`config.mk`:
```
export PLATFORM = asap7
export DESIGN_NAME = down_timer_flat
export DESIGN_NICKNAME = d
export VERILOG_FILES = /design/src/rtl/down_timer_pkg.sv /design/src/rtl/down_timer_if.sv /design/src/rtl/down_timer.sv /design/src/flat_wrapper.sv
export SDC_FILE = /design/constraint.sdc
export NUM_CORES = 1
export LEC_CHECK = 0
export BUFFER_PORTS_ARGS = -buffer_cell BUFx2_ASAP7_75t_R
export CAP_MARGIN = 30
export CORE_UTILIZATION = 30
export CORNER = WC
export DETAILED_ROUTE_END_ITERATION = 6
export SLEW_MARGIN = 20
export SYNTH_ARGS = -nofsm -noshare
export SYNTH_HDL_FRONTEND = slang
export SYNTH_SLANG_ARGS = --single-unit
```
`constraint.sdc`:
```
# times in ps, capacitances in fF
create_clock -name clk -period 460 [get_ports clk]
set_input_delay 23 -clock clk [delete_from_list [all_inputs] [get_ports clk]]
set_output_delay 23 -clock clk [all_outputs]
set_load 1 [all_outputs]
```
`src/rtl/down_timer_pkg.sv`:
```
// Shared types and constants for the down_timer block.
package down_timer_pkg;

  // Default counter / load-value width.
  localparam int DEFAULT_WIDTH = 4;

  // Controller states. busy is asserted in RUN and PAUSED only.
  typedef enum logic [1:0] {
    IDLE   = 2'd0,
    RUN    = 2'd1,
    PAUSED = 2'd2,
    DONE   = 2'd3
  } timer_state_e;

endpackage : down_timer_pkg

```
`src/rtl/down_timer_if.sv`:
```
// Control/status bundle of the down_timer.
// The master side drives the strobes and levels; the slave side is the timer.
interface down_timer_if
  import down_timer_pkg::*;
#(
  parameter int WIDTH = DEFAULT_WIDTH
) ();

  logic             load;
  logic [WIDTH-1:0] load_val;
  logic             start;
  logic             pause;
  logic             tick;
  logic             auto_reload;
  logic [WIDTH-1:0] cnt;
  logic             busy;
  logic             tc;
  logic             done;

  modport master (
    output load, load_val, start, pause, tick, auto_reload,
    input  cnt, busy, tc, done
  );

  modport slave (
    input  load, load_val, start, pause, tick, auto_reload,
    output cnt, busy, tc, done
  );

endinterface : down_timer_if

```
`src/rtl/down_timer.sv`:
```
// Loadable down-counting timer with pause, optional auto-reload and a
// sticky done flag. All outputs come straight from registers.
module down_timer
  import down_timer_pkg::*;
#(
  parameter int WIDTH = DEFAULT_WIDTH
) (
  input  logic         clk,
  input  logic         rst_n,
  down_timer_if.slave  bus
);

  localparam logic [WIDTH-1:0] ZERO_C = {WIDTH{1'b0}};
  localparam logic [WIDTH-1:0] ONE_C  = {{(WIDTH-1){1'b0}}, 1'b1};

  timer_state_e     state_r;
  timer_state_e     state_s;
  logic [WIDTH-1:0] cnt_r;
  logic [WIDTH-1:0] cnt_s;
  logic [WIDTH-1:0] reload_r;
  logic [WIDTH-1:0] reload_s;
  logic             tc_r;
  logic             tc_s;
  logic             done_r;
  logic             done_s;
  logic             busy_r;
  logic             busy_s;

  // Next-state logic: load beats start, start beats pause, pause beats tick.
  always_comb begin
    state_s  = state_r;
    cnt_s    = cnt_r;
    reload_s = reload_r;
    tc_s     = 1'b0;
    done_s   = done_r;

    if (bus.load) begin
      // Load aborts any count in progress and parks the timer in IDLE.
      cnt_s    = bus.load_val;
      reload_s = bus.load_val;
      state_s  = IDLE;
      done_s   = 1'b0;
    end else if (bus.start) begin
      // Start (or restart) from the reload value; a zero reload finishes at once.
      cnt_s = reload_r;
      if (reload_r != ZERO_C) begin
        state_s = RUN;
        done_s  = 1'b0;
      end else begin
        state_s = DONE;
        tc_s    = 1'b1;
        done_s  = 1'b1;
      end
    end else begin
      case (state_r)
        IDLE: begin
          state_s = IDLE;
        end
        RUN: begin
          if (bus.pause) begin
            state_s = PAUSED;
          end else if (bus.tick) begin
            if (cnt_r > ONE_C) begin
              cnt_s = cnt_r - ONE_C;
            end else if (cnt_r == ONE_C) begin
              tc_s = 1'b1;
              if (bus.auto_reload) begin
                cnt_s   = reload_r;
                state_s = RUN;
              end else begin
                cnt_s   = ZERO_C;
                state_s = DONE;
                done_s  = 1'b1;
              end
            end else begin
              // cnt of zero while running is unreachable; finish without wrapping.
              cnt_s   = ZERO_C;
              state_s = DONE;
              done_s  = 1'b1;
            end
          end else begin
            state_s = RUN;
          end
        end
        PAUSED: begin
          // The release cycle only returns to RUN; a tick here is not counted.
          if (bus.pause) begin
            state_s = PAUSED;
          end else begin
            state_s = RUN;
          end
        end
        DONE: begin
          cnt_s  = ZERO_C;
          done_s = 1'b1;
        end
        default: begin
          state_s = IDLE;
          cnt_s   = ZERO_C;
          done_s  = 1'b0;
        end
      endcase
    end

    busy_s = (state_s == RUN) || (state_s == PAUSED);
  end

  // State and output registers with synchronous active-low reset.
  always_ff @(posedge clk) begin
    if (!rst_n) begin
      state_r  <= IDLE;
      cnt_r    <= ZERO_C;
      reload_r <= ZERO_C;
      tc_r     <= 1'b0;
      done_r   <= 1'b0;
      busy_r   <= 1'b0;
    end else begin
      state_r  <= state_s;
      cnt_r    <= cnt_s;
      reload_r <= reload_s;
      tc_r     <= tc_s;
      done_r   <= done_s;
      busy_r   <= busy_s;
    end
  end

  assign bus.cnt  = cnt_r;
  assign bus.busy = busy_r;
  assign bus.tc   = tc_r;
  assign bus.done = done_r;

endmodule : down_timer

```
`src/flat_wrapper.sv`:
```
// flat-port wrapper written by rule: the top's interface ports become plain ports
module down_timer_flat import down_timer_pkg::*;
#(
  parameter int WIDTH = DEFAULT_WIDTH
)
  (clk, rst_n, bus_load, bus_load_val, bus_start, bus_pause, bus_tick, bus_auto_reload, bus_cnt, bus_busy, bus_tc, bus_done);
  down_timer_if #(.WIDTH(WIDTH)) bus_i ();
  input  logic clk;
  input  logic rst_n;
  input wire logic [$bits(bus_i.load)-1:0] bus_load;
  input wire logic [$bits(bus_i.load_val)-1:0] bus_load_val;
  input wire logic [$bits(bus_i.start)-1:0] bus_start;
  input wire logic [$bits(bus_i.pause)-1:0] bus_pause;
  input wire logic [$bits(bus_i.tick)-1:0] bus_tick;
  input wire logic [$bits(bus_i.auto_reload)-1:0] bus_auto_reload;
  output wire logic [$bits(bus_i.cnt)-1:0] bus_cnt;
  output wire logic [$bits(bus_i.busy)-1:0] bus_busy;
  output wire logic [$bits(bus_i.tc)-1:0] bus_tc;
  output wire logic [$bits(bus_i.done)-1:0] bus_done;
  assign bus_i.load = bus_load;
  assign bus_i.load_val = bus_load_val;
  assign bus_i.start = bus_start;
  assign bus_i.pause = bus_pause;
  assign bus_i.tick = bus_tick;
  assign bus_i.auto_reload = bus_auto_reload;
  assign bus_cnt = bus_i.cnt;
  assign bus_busy = bus_i.busy;
  assign bus_tc = bus_i.tc;
  assign bus_done = bus_i.done;
  down_timer #(.WIDTH(WIDTH)) u_core (.clk(clk), .rst_n(rst_n), .bus(bus_i));
endmodule
```
Word level (Yosys, flattened, before mapping)
Cells that the tools add are included.
- logic and storage cells: 61
- output and inout port bits: 7
- flip-flop bits (word level): 13
- input bits: 11
- bitwise operators: 1
- muxes and demuxes: 32
- equal/unequal tests: 12
- reduce and logical (&&, ||, !) cells: 8
- add/sub/neg operators: 1
- magnitude comparators: 1
- operators by type and width (kind ; number):
    $mux W4 ; 7
    $mux W2 ; 9
    $mux W1 ; 13
    $ne A4 B4 Y1 const B ; 3
    $ne A3 B3 Y1 const B ; 3
    $pmux W4 S2 ; 1
    $reduce_bool A4 Y1 ; 2
    $eq A2 B2 Y1 const B ; 3
    $pmux W2 S3 ; 1
    $reduce_and A5 Y1 ; 1
    $eq A2 B1 Y1 const B ; 2
    $eq A4 B1 Y1 const B ; 1
    $gt A4 B1 Y1 const B ; 1
    $sub A4 B1 Y4 const B ; 1
    $reduce_and A3 Y1 ; 1
    $reduce_bool A3 Y1 ; 1
    $logic_not A2 Y1 ; 1
    $pmux W1 S2 ; 1
    $reduce_or A2 Y1 ; 1
    $logic_or A1 B1 Y1 ; 1
    $not A1 Y1 ; 1

Depth between registers and ports, before layout
Gate-level depths: netlist of the first run.
- word-level depth: 10
- mapped depth: 7
- mapped depth without buffers: 5

Least setup slack after synthesis of the first run
No wires, ideal clock.
- kind: register to register
- from: reg u_core.state_r[0]
- to: reg u_core.cnt_r[0] (netlist: u_core.bus.cnt[0])
- buffers on the path: 1
- path slack: 96.3 ps
- setup time: 7.9 ps
- clock period less this slack: 363.7 ps
- stages on the path, launching flop included: 6
- data required time: 452.1 ps
- arrival time: 355.7 ps
- cell sequence: DFFHQNx1 > OR3x4 > AND2x4 > AO221x1 > OA211x2 > BUFx6f
- longest elaborated chain between the ends: 4
- elaborated cells between the ends (all ways): 9
- classes of those cells: 4 x eq/ne; 3 x mux; 2 x reduce/logical
- ends and longest elaborated chain (what ; RTL line ; source):
    start: declaration ; down_timer.sv:16 ; timer_state_e state_r;
    start signal: assignment ; down_timer.sv:118 ; state_r <= state_s;
    $eq A2 B2 Y1 / $eq A2 B1 Y1 (equally long branches) ; down_timer.sv:55 ; case (state_r)
    $pmux W4 S2 ; down_timer.sv:55 ;
    $mux W4 ; down_timer.sv:43 ; end else if (bus.start) begin
    $mux W4 ; down_timer.sv:37 ; if (bus.load) begin
    end signal: assignment ; down_timer.sv:119 ; cnt_r <= cnt_s;
    end: declaration ; down_timer.sv:18 ; logic [WIDTH-1:0] cnt_r;
Parallel ways exist; a longest one is shown, timed or not.
A chain may end at the register's enable or synchronous reset.

Final worst setup path of the first run
- from: reg u_core.cnt_r[0] (netlist: u_core.bus.cnt[0])
- to: reg u_core.cnt_r[2] (netlist: u_core.bus.cnt[2])
- longest elaborated chain between the ends: 8
- elaborated cells between the ends (all ways): 10
- classes of those cells: 1 x add/sub; 1 x order compare; 1 x eq/ne; 7 x mux
- ends and longest elaborated chain (what ; RTL line ; source):
    branches (longest 2 deep; another with $sub A4 B1 Y4) ; - ;
    $mux W4 * ; down_timer.sv:63 ; if (cnt_r > ONE_C) begin
    $mux W4 * ; down_timer.sv:62 ; end else if (bus.tick) begin
    $mux W4 * ; down_timer.sv:60 ; if (bus.pause) begin
    $pmux W4 S2 * ; down_timer.sv:55 ;
    $mux W4 * ; down_timer.sv:43 ;
    $mux W4 * ; down_timer.sv:37 ;
Every way passes the cells marked *. The select of a mux whose other input is x is not followed.

==> results.rst, run 1 <==
.. list-table::
   :header-rows: 1

   * - Metric
     - Value
   * - Max Clk Rate
     - 2750 MHz
   * - Chip height
     - 8.51 um
   * - Final setup fails
     - 0
   * - Final HPWL from detailed placement
     - 183 um
   * - Number of pins with negative max-slew slack in the final report
     - 0
   * - Maximum fanout along the worst path
     - 11
   * - Number of clock sinks
     - 13
   * - Synthesized cell area
     - ~13 um^2
   * - Summed negative setup slack over all endpoints
     - 0 ps
   * - Final weighted congestion of routability-driven global placement
     - 0.461
   * - Number of primary I/O pins
     - 18
   * - Synth-to-Final Area Change
     - 14.2%
   * - Top-area cell type share of the netlist area
     - ~30%
   * - Post-layout total power
     - around 0.000062 W
   * - Register area share after synthesis
     - 29.8%
   * - Global-route total usage across every layer
     - 4.35%
   * - Fraction of final layout cells sized beyond drive strength 1
     - 45.8%
   * - Gates resized, CTS repair
     - 0
   * - Clock latency on the worst-skew pair
     - 61 ps
   * - Detailed Routing Iterations Pass 1
     - 3
   * - Pwr/cell area
     - 4260 nW/um^2
   * - Layout Nets
     - 130
   * - Count of endpoints failing hold in the final timing report
     - 0
   * - Number of flip-flops and latches in the synthesized netlist
     - 13
   * - Required time at the worst-slack endpoint
     - 502 ps
   * - CTS tree
     - done
   * - Max-slew headroom at the worst pin
     - between 50 and 60%
   * - Worst IR Drop VDD
     - roughly 1.4 mV
   * - Commonest non-fill, non-tap cell in the layout
     - BUFx2_ASAP7_75t_R
   * - Maximum number of pins on one net before global-route repair
     - 13
   * - Total gr overflow
     - 0
   * - Setup slack on the worst flop-to-flop path
     - 96 ps
   * - Share of flip-flops with an asynchronous set or reset
     - 0%
   * - Final standard cell utilization of the core
     - 36.1%
   * - Starting Density
     - 31.6%
   * - Detailed-route via count
     - ~950
   * - Transition time at the pin with the least slew margin
     - 135 ps
   * - Total wire length
     - 235 um
   * - Clock transition at the registers of the reported paths
     - about 38 ps
   * - Leading area contributor after synthesis
     - DFFHQNx1_ASAP7_75t_R
   * - Average footprint of a synthesized cell
     - 0.120 um^2
   * - Cell count after synthesis
     - 106
   * - Commonest cells after routing, fill and taps aside
     - 22 x BUFx2_ASAP7_75t_R, 15 x INVx1_ASAP7_75t_R, 13 x DFFHQNx1_ASAP7_75t_R
   * - Total clock buffers created by CTS
     - 3
   * - Antenna fix cells
     - 0
   * - Detailed Route Iter0 Violations
     - 46
   * - Number of distinct library cells after synthesis
     - 33
   * - Share of the clock period used by the worst path
     - 79.1%
   * - Number of global-route vias before repair
     - 926
   * - Final clock skew
     - between 4 and 5 ps
   * - Die Width
     - approximately 8.5 um
   * - Unrepaired setup endpoints after global routing
     - false
   * - Vias per std cell
     - just under 6
   * - Routed wire per std cell
     - about 1.4 um
   * - Detailed-route DRC error count
     - 0
   * - Result of the run
     - finished, final reports clean
   * - Wire length of the first global-routing pass
     - 391 um
   * - Placeable core area
     - 40.2 um^2
   * - CP Launch Type
     - flip-flop
   * - Die Footprint
     - 72.5 um^2
   * - Path type of the worst setup path
     - flip-flop to flip-flop
   * - Number of buffers inserted by port buffering
     - 17
   * - Total number of placement rows
     - 23
   * - Worst hold path type
     - primary input to flip-flop
   * - Number of setup buffers added after CTS
     - 0
   * - Post-Synthesis Net Count
     - around 120
   * - Cell at the root of the clock tree
     - BUFx2_ASAP7_75t_R
   * - Cell leakage power
     - 163 nW
   * - Leading register cell type out of synthesis
     - DFFHQNx1_ASAP7_75t_R
   * - Worst-case clock buffer depth
     - 2
   * - Number of H-tree branching levels
     - 1
   * - Critical Path End Type
     - flip-flop
   * - Cts-stage hold buffer count
     - 0
   * - Max-cap violations
     - 0
   * - Synthesis Warnings
     - 1
   * - Final antenna-violating net count
     - 0
   * - Minimum clock period
     - 364 ps
   * - Endpoint arrival time on the critical path
     - ~400 ps
   * - Top area cells in the synthesized netlist
     - DFFHQNx1_ASAP7_75t_R 30%, OA211x2_ASAP7_75t_R 7.3%, AND2x2_ASAP7_75t_R 6.9%, INVx1_ASAP7_75t_R 5.2%, OR3x1_ASAP7_75t_R 4.1%
==> cell type report <==
type	count	area (um^2)
clock buffers	4	0.292
fillers	200	25.7
inverters	17	0.802
multi-input cells	66	7.00
flip-flops and latches	13	3.79
well taps	46	1.34
repair buffers	18	1.31
==> power by group <==
group / total [W] / internal (W) / switching [W]
registers: 0.0000303 / 0.0000282 / 0.00000211
logic: 0.0000162 / 0.00000890 / 0.00000723
clock network: 0.0000154 / 0.00000686 / 0.00000851
total: 0.0000619 / 0.0000439 / 0.0000178
==> through the flow <==
stage | setup slack [ps] | instances | cell area, um^2 | hold slack, ps
floorplan | 96.3 | 106 | 12.7 | 59.1
global placement | 104 | 160 | 14.2 | 76.7
detailed placement | 102 | 160 | 14.2 | 77.7
CTS | 98.7 | 164 | 14.5 | 4.79
global route | 88.4 | 164 | 14.5 | 3.37
finish | 96.0 | 164 | 14.5 | 6.02
==> state kept, by name, summed over array words and instances (netlist names) <==
| signal | flops |
|---|---|
| u_core.state_r | 2 |
| u_core.bus.done | 1 |
| u_core.bus.busy | 1 |
| u_core.reload_r | 4 |
| u_core.bus.cnt | 4 |
| u_core.bus.tc | 1 |
==> per-layer routing <==
metal | up-vias | global-route usage (%) | wire [um]
M7 | - | 0 | 0
M1 | 383 | - | -
M6 | 0 | 0 | 0
M3 | 52 | 7.78 | 108
M5 | 0 | 1.69 | 10
M2 | 499 | 9.94 | 95
M4 | 13 | 1.97 | 20
==> Yosys cell counts (2+ instances only) <==
library cell          instances
INVx1_ASAP7_75t_R            15
DFFHQNx1_ASAP7_75t_R         13
AND2x2_ASAP7_75t_R           10
OA211x2_ASAP7_75t_R           8
OR3x1_ASAP7_75t_R             6
NOR2x1_ASAP7_75t_R            5
OA21x2_ASAP7_75t_R            5
AND4x1_ASAP7_75t_R            4
BUFx2_ASAP7_75t_R             4
NAND2x1_ASAP7_75t_R           4
AO21x1_ASAP7_75t_R            3
AO221x1_ASAP7_75t_R           3
AND5x1_ASAP7_75t_R            2
BUFx3_ASAP7_75t_R             2
BUFx6f_ASAP7_75t_R            2
OAI21x1_ASAP7_75t_R           2
OR2x2_ASAP7_75t_R             2
==> critical path: stages (launching register included) <==
cell                  delay, ps
DFFHQNx1_ASAP7_75t_R        133
INVx1_ASAP7_75t_R            52
AND5x1_ASAP7_75t_R           67
OR3x1_ASAP7_75t_R            26
AND2x2_ASAP7_75t_R           29
OA211x2_ASAP7_75t_R          37
==> final timing paths <==
check | start | end | cells past startpoint
worst max-delay path | u_core.bus.cnt[0] | u_core.bus.cnt[2] | 5
worst min-delay path | rst_n | u_core.bus.cnt[1] | 2
worst max register to register | u_core.bus.cnt[0] | u_core.bus.cnt[2] | 5
worst min register to register | u_core.reload_r[3] | u_core.reload_r[3] | 2
==> cells by family (layout without fill, tap and decap cells) <==
group                      count (synthesis)  after routing  share of synthesized area (%)
adders and majority gates                  1              1                           1.03
xor gates and xnor gates                   1              1                           1.37
buffers and inverters                     27             39                           15.2
and+or+nand+nor                           38             38                           28.1
DFF                                       13             13                           29.8
AOI/OAI and AO/OA                         26             26                           24.5
(Power assumes the default switching activity.)
==> run 2: changes to the inputs <==
==> constraint.sdc (replaced) <==
# times in ps, capacitances in fF
create_clock -name clk -period 310 [get_ports clk]
set_input_delay 15.5 -clock clk [delete_from_list [all_inputs] [get_ports clk]]
set_output_delay 15.5 -clock clk [all_outputs]
set_load 1 [all_outputs]
==> results.rst, run 2 (synthesis gave the netlist of run 1 again) <==
.. list-table::
   :header-rows: 1

   * - Metric
     - Value
   * - Final setup fails
     - 3 (+3)
   * - Detailed Route Iter0 Violations
     - 52 (+13%)
   * - Max-cap violations
     - 0 (unchanged)
   * - Register Area
     - 3.79 um^2 (unchanged)
   * - Final HPWL from detailed placement
     - 204 um (+12%)
   * - Max Clk Rate
     - 3120 MHz (+14%)
   * - Count of endpoints failing hold in the final timing report
     - 0 (unchanged)
   * - Routed wire per std cell
     - 1.37 um (-4.4%)
   * - Antenna fix cells
     - 0 (unchanged)
   * - Final weighted congestion of routability-driven global placement
     - 0.475 (+3.0%)
   * - Worst Min Path Start
     - rst_n
   * - Switching Share
     - 28.5% (-0.35 points)
   * - Die Footprint
     - 72.5 um^2 (unchanged)
   * - Non-filler cells, final
     - 184 (+12%)
   * - Final clock skew
     - 4.01 ps (-0.300 ps)
   * - Clock transition at the registers of the reported paths
     - 37 ps (about the same)
   * - Part of the total power dissipated in combinational logic
     - 32.0% (+5.8 points)
   * - CP Launch Type
     - flip-flop
   * - Delay of the slowest critical-path stage
     - 91 ps (-42 ps)
   * - Wire length of the first global-routing pass
     - 413 um (+5.6%)
   * - Cell leakage power
     - 195 nW (+20%)
   * - Startpoint of the worst register-to-register path
     - u_core.state_r[0]
   * - Die Width
     - 8.51 um (unchanged)
   * - Maximum number of pins on one net before global-route repair
     - 12 (-1)
   * - Multi-input gate area in the final layout
     - 7.10 um^2 (+1.5%)
   * - Fraction of final layout cells sized beyond drive strength 1
     - 53.6% (+7.9 points)
   * - Chip height
     - 8.51 um (unchanged)
   * - Detailed-route via count
     - 998 (+5.4%)
   * - Final setup slack of the worst path
     - -10.4 ps (-106 ps)
   * - Transition time at the pin with the least slew margin
     - 61.7 ps (-73.0 ps)
   * - DR WL M3
     - 114 um (+5.6%)
   * - Worst hold path type
     - primary input to flip-flop
   * - Worst-case clock buffer depth
     - 2 (unchanged)
   * - Number of buffers inserted by port buffering
     - 17 (unchanged)
   * - Total clock buffers created by CTS
     - 3 (unchanged)
   * - Number of pins with negative max-slew slack in the final report
     - 0 (unchanged)
   * - Crit path cell chain
     - OR3x4, AND2x4, AO221x1, OA211x2
   * - Number of primary I/O pins
     - 18 (unchanged)
   * - Endpoint arrival time on the critical path
     - 378 ps (-28 ps)
   * - Global-route total usage across every layer
     - 4.70% (+0.35 points)
   * - Critical Path End Type
     - flip-flop
   * - Clock network power share
     - 23.3% (-1.5 points)
   * - Layout Nets
     - 150 (+15%)
   * - Fill count
     - 224 (+12%)
   * - Final antenna-violating net count
     - 0 (unchanged)
   * - Cell at the root of the clock tree
     - BUFx2_ASAP7_75t_R
   * - Share of the clock period used by the worst path
     - 103% (+24 points)
   * - Required time at the worst-slack endpoint
     - 368 ps (-134 ps)
   * - Pwr/cell area
     - 5980 nW/um^2 (+40%)
   * - Clock latency on the worst-skew pair
     - 61 ps (about the same)
   * - Number of clock sinks
     - 13 (unchanged)
   * - Minimum clock period
     - 320 ps (-43.6 ps)
   * - Vias per std cell
     - 5.42 (-6.1%)
   * - Worst Path Buf+Inv
     - 0 (-1)
   * - Unrepaired setup endpoints after global routing
     - true
   * - Worst IR Drop VDD
     - 1.73 mV (+24%)
   * - Number of H-tree branching levels
     - 1 (unchanged)
   * - Final standard cell utilization of the core
     - 40.5% (+4.4 points)
   * - Number of cells on the worst hold path
     - 2 (unchanged)
   * - Net Switching
     - 0.0000277 W (+56%)
   * - Detailed Routing Iterations Pass 1
     - 2 (-1)
   * - Total gr overflow
     - 0 (unchanged)
   * - Max-slew headroom at the worst pin
     - 80.7% (+23 points)
   * - Detailed-route DRC error count
     - 0 (unchanged)
   * - Synth-to-Final Area Change
     - 28.2%
   * - M4 WL post-DR
     - 16 um (-20%)
   * - R2r worst-path depth
     - 4 (-1)
   * - Placeable core area
     - 40.2 um^2 (unchanged)
   * - Summed negative setup slack over all endpoints
     - -23.7 ps (-23.7 ps)
   * - Total wire length
     - 252 um (+7.2%)
   * - Maximum fanout along the worst path
     - 6 (-5)
   * - Post-layout total power
     - 0.0000975 W (+57%)
   * - Wire length on M2
     - 103 um (+8.4%)
   * - Slowest CP cell
     - DFFHQNx1_ASAP7_75t_R
   * - Commonest cells after routing, fill and taps aside
     - 35 x BUFx2_ASAP7_75t_R, 15 x INVx1_ASAP7_75t_R, 13 x DFFHQNx1_ASAP7_75t_R
   * - Path type of the worst setup path
     - flip-flop to flip-flop
   * - Failing checks
     - negative setup slack
   * - Number of global-route vias before repair
     - 980 (+5.8%)
   * - Starting Density
     - 31.6% (unchanged)
   * - Total number of placement rows
     - 23 (unchanged)
   * - Top Family by Delay on Critical Path
     - simple AND/OR/NAND/NOR gates
   * - Cell count after placement
     - 176 (+10%)
   * - Endpoint with the worst hold slack
     - u_core.reload_r[1]
   * - Setup slack on the worst flop-to-flop path
     - -10 ps (-106 ps)
   * - Share of total power in sequential cells
     - 44.6% (-4.4 points)
   * - Result of the run
     - complete, but fails checks
   * - R2R Path End
     - u_core.bus.cnt[2]
   * - Total internal power
     - 0.0000696 W (+58%)
   * - Commonest non-fill, non-tap cell in the layout
     - BUFx2_ASAP7_75t_R
   * - CTS tree
     - done
-- run 2: how the worst max path moves through the flow --
stage | cells past startpoint | slack [ps] | to | start
CTS | 4 | -15 | u_core.bus.cnt[0] | u_core.state_r[1]
global placement | 5 | -12 | u_core.bus.busy | u_core.state_r[1]
finish | 4 | -10 | u_core.bus.cnt[2] | u_core.state_r[0]
floorplan | 5 | -50 | u_core.bus.cnt[0] | u_core.state_r[0]
global route | 4 | -18 | u_core.bus.cnt[2] | u_core.state_r[0]
detailed placement | 5 | -18 | u_core.bus.busy | u_core.state_r[1]
-- run 2: power by group through the flow --
stage / Clock, W / Sequential, W / Combinational (W)
global placement: 0 / 0.0000451 / 0.0000299
detailed placement: 0 / 0.0000452 / 0.0000300
finish: 0.0000227 / 0.0000435 / 0.0000312
floorplan: 0 / 0.0000454 / 0.0000233
global route: 0.0000247 / 0.0000436 / 0.0000328
CTS: 0.0000232 / 0.0000437 / 0.0000306
-- run 2: layer usage --
layer	vias up	share of wire (%)	global-route usage [%]
M1	424	-	-
M2	523	41	10.1
M3	38	45	8.79
M4	13	6.3	1.43
M5	0	7.1	2.81
M6	0	0	0
M7	-	0	0
-- run 2: layout make-up --
cell class,count,area share [%]
Multi-Input combinational cell,66,43.5
Inverter,17,4.92
Timing Repair Buffer,38,18.3
Sequential cell,13,23.2
Clock buffer,4,1.79
Tap cell,46,8.22
-- run 2: repair_timing --
item,in CTS,in global routing
resized for setup,1,1
endpoints found under the hold margin,1,1
hold buffers,1,1
pin swaps,5,7
setup buffers,1,1
endpoints found under the setup margin,5,7
-- run 2: through the flow --
stage	area [um^2]	hold WS (ps)	worst slack [ps]
after global placement	15.6	69.6	-12.5
after CTS	16.1	1.27	-15.2
final	16.3	2.64	-10.4
after global routing	16.3	0.414	-17.7
after floorplan	12.8	51.6	-50.2
after detailed placement	15.6	70.1	-18.0
-- run 2: worst register-to-register path, delay by kind of cell, from the launching register on --
kind	cells	stage delay, ps
and+or+nand+nor	2	129
AOI/OAI and AO/OA	2	97
DFF	1	91
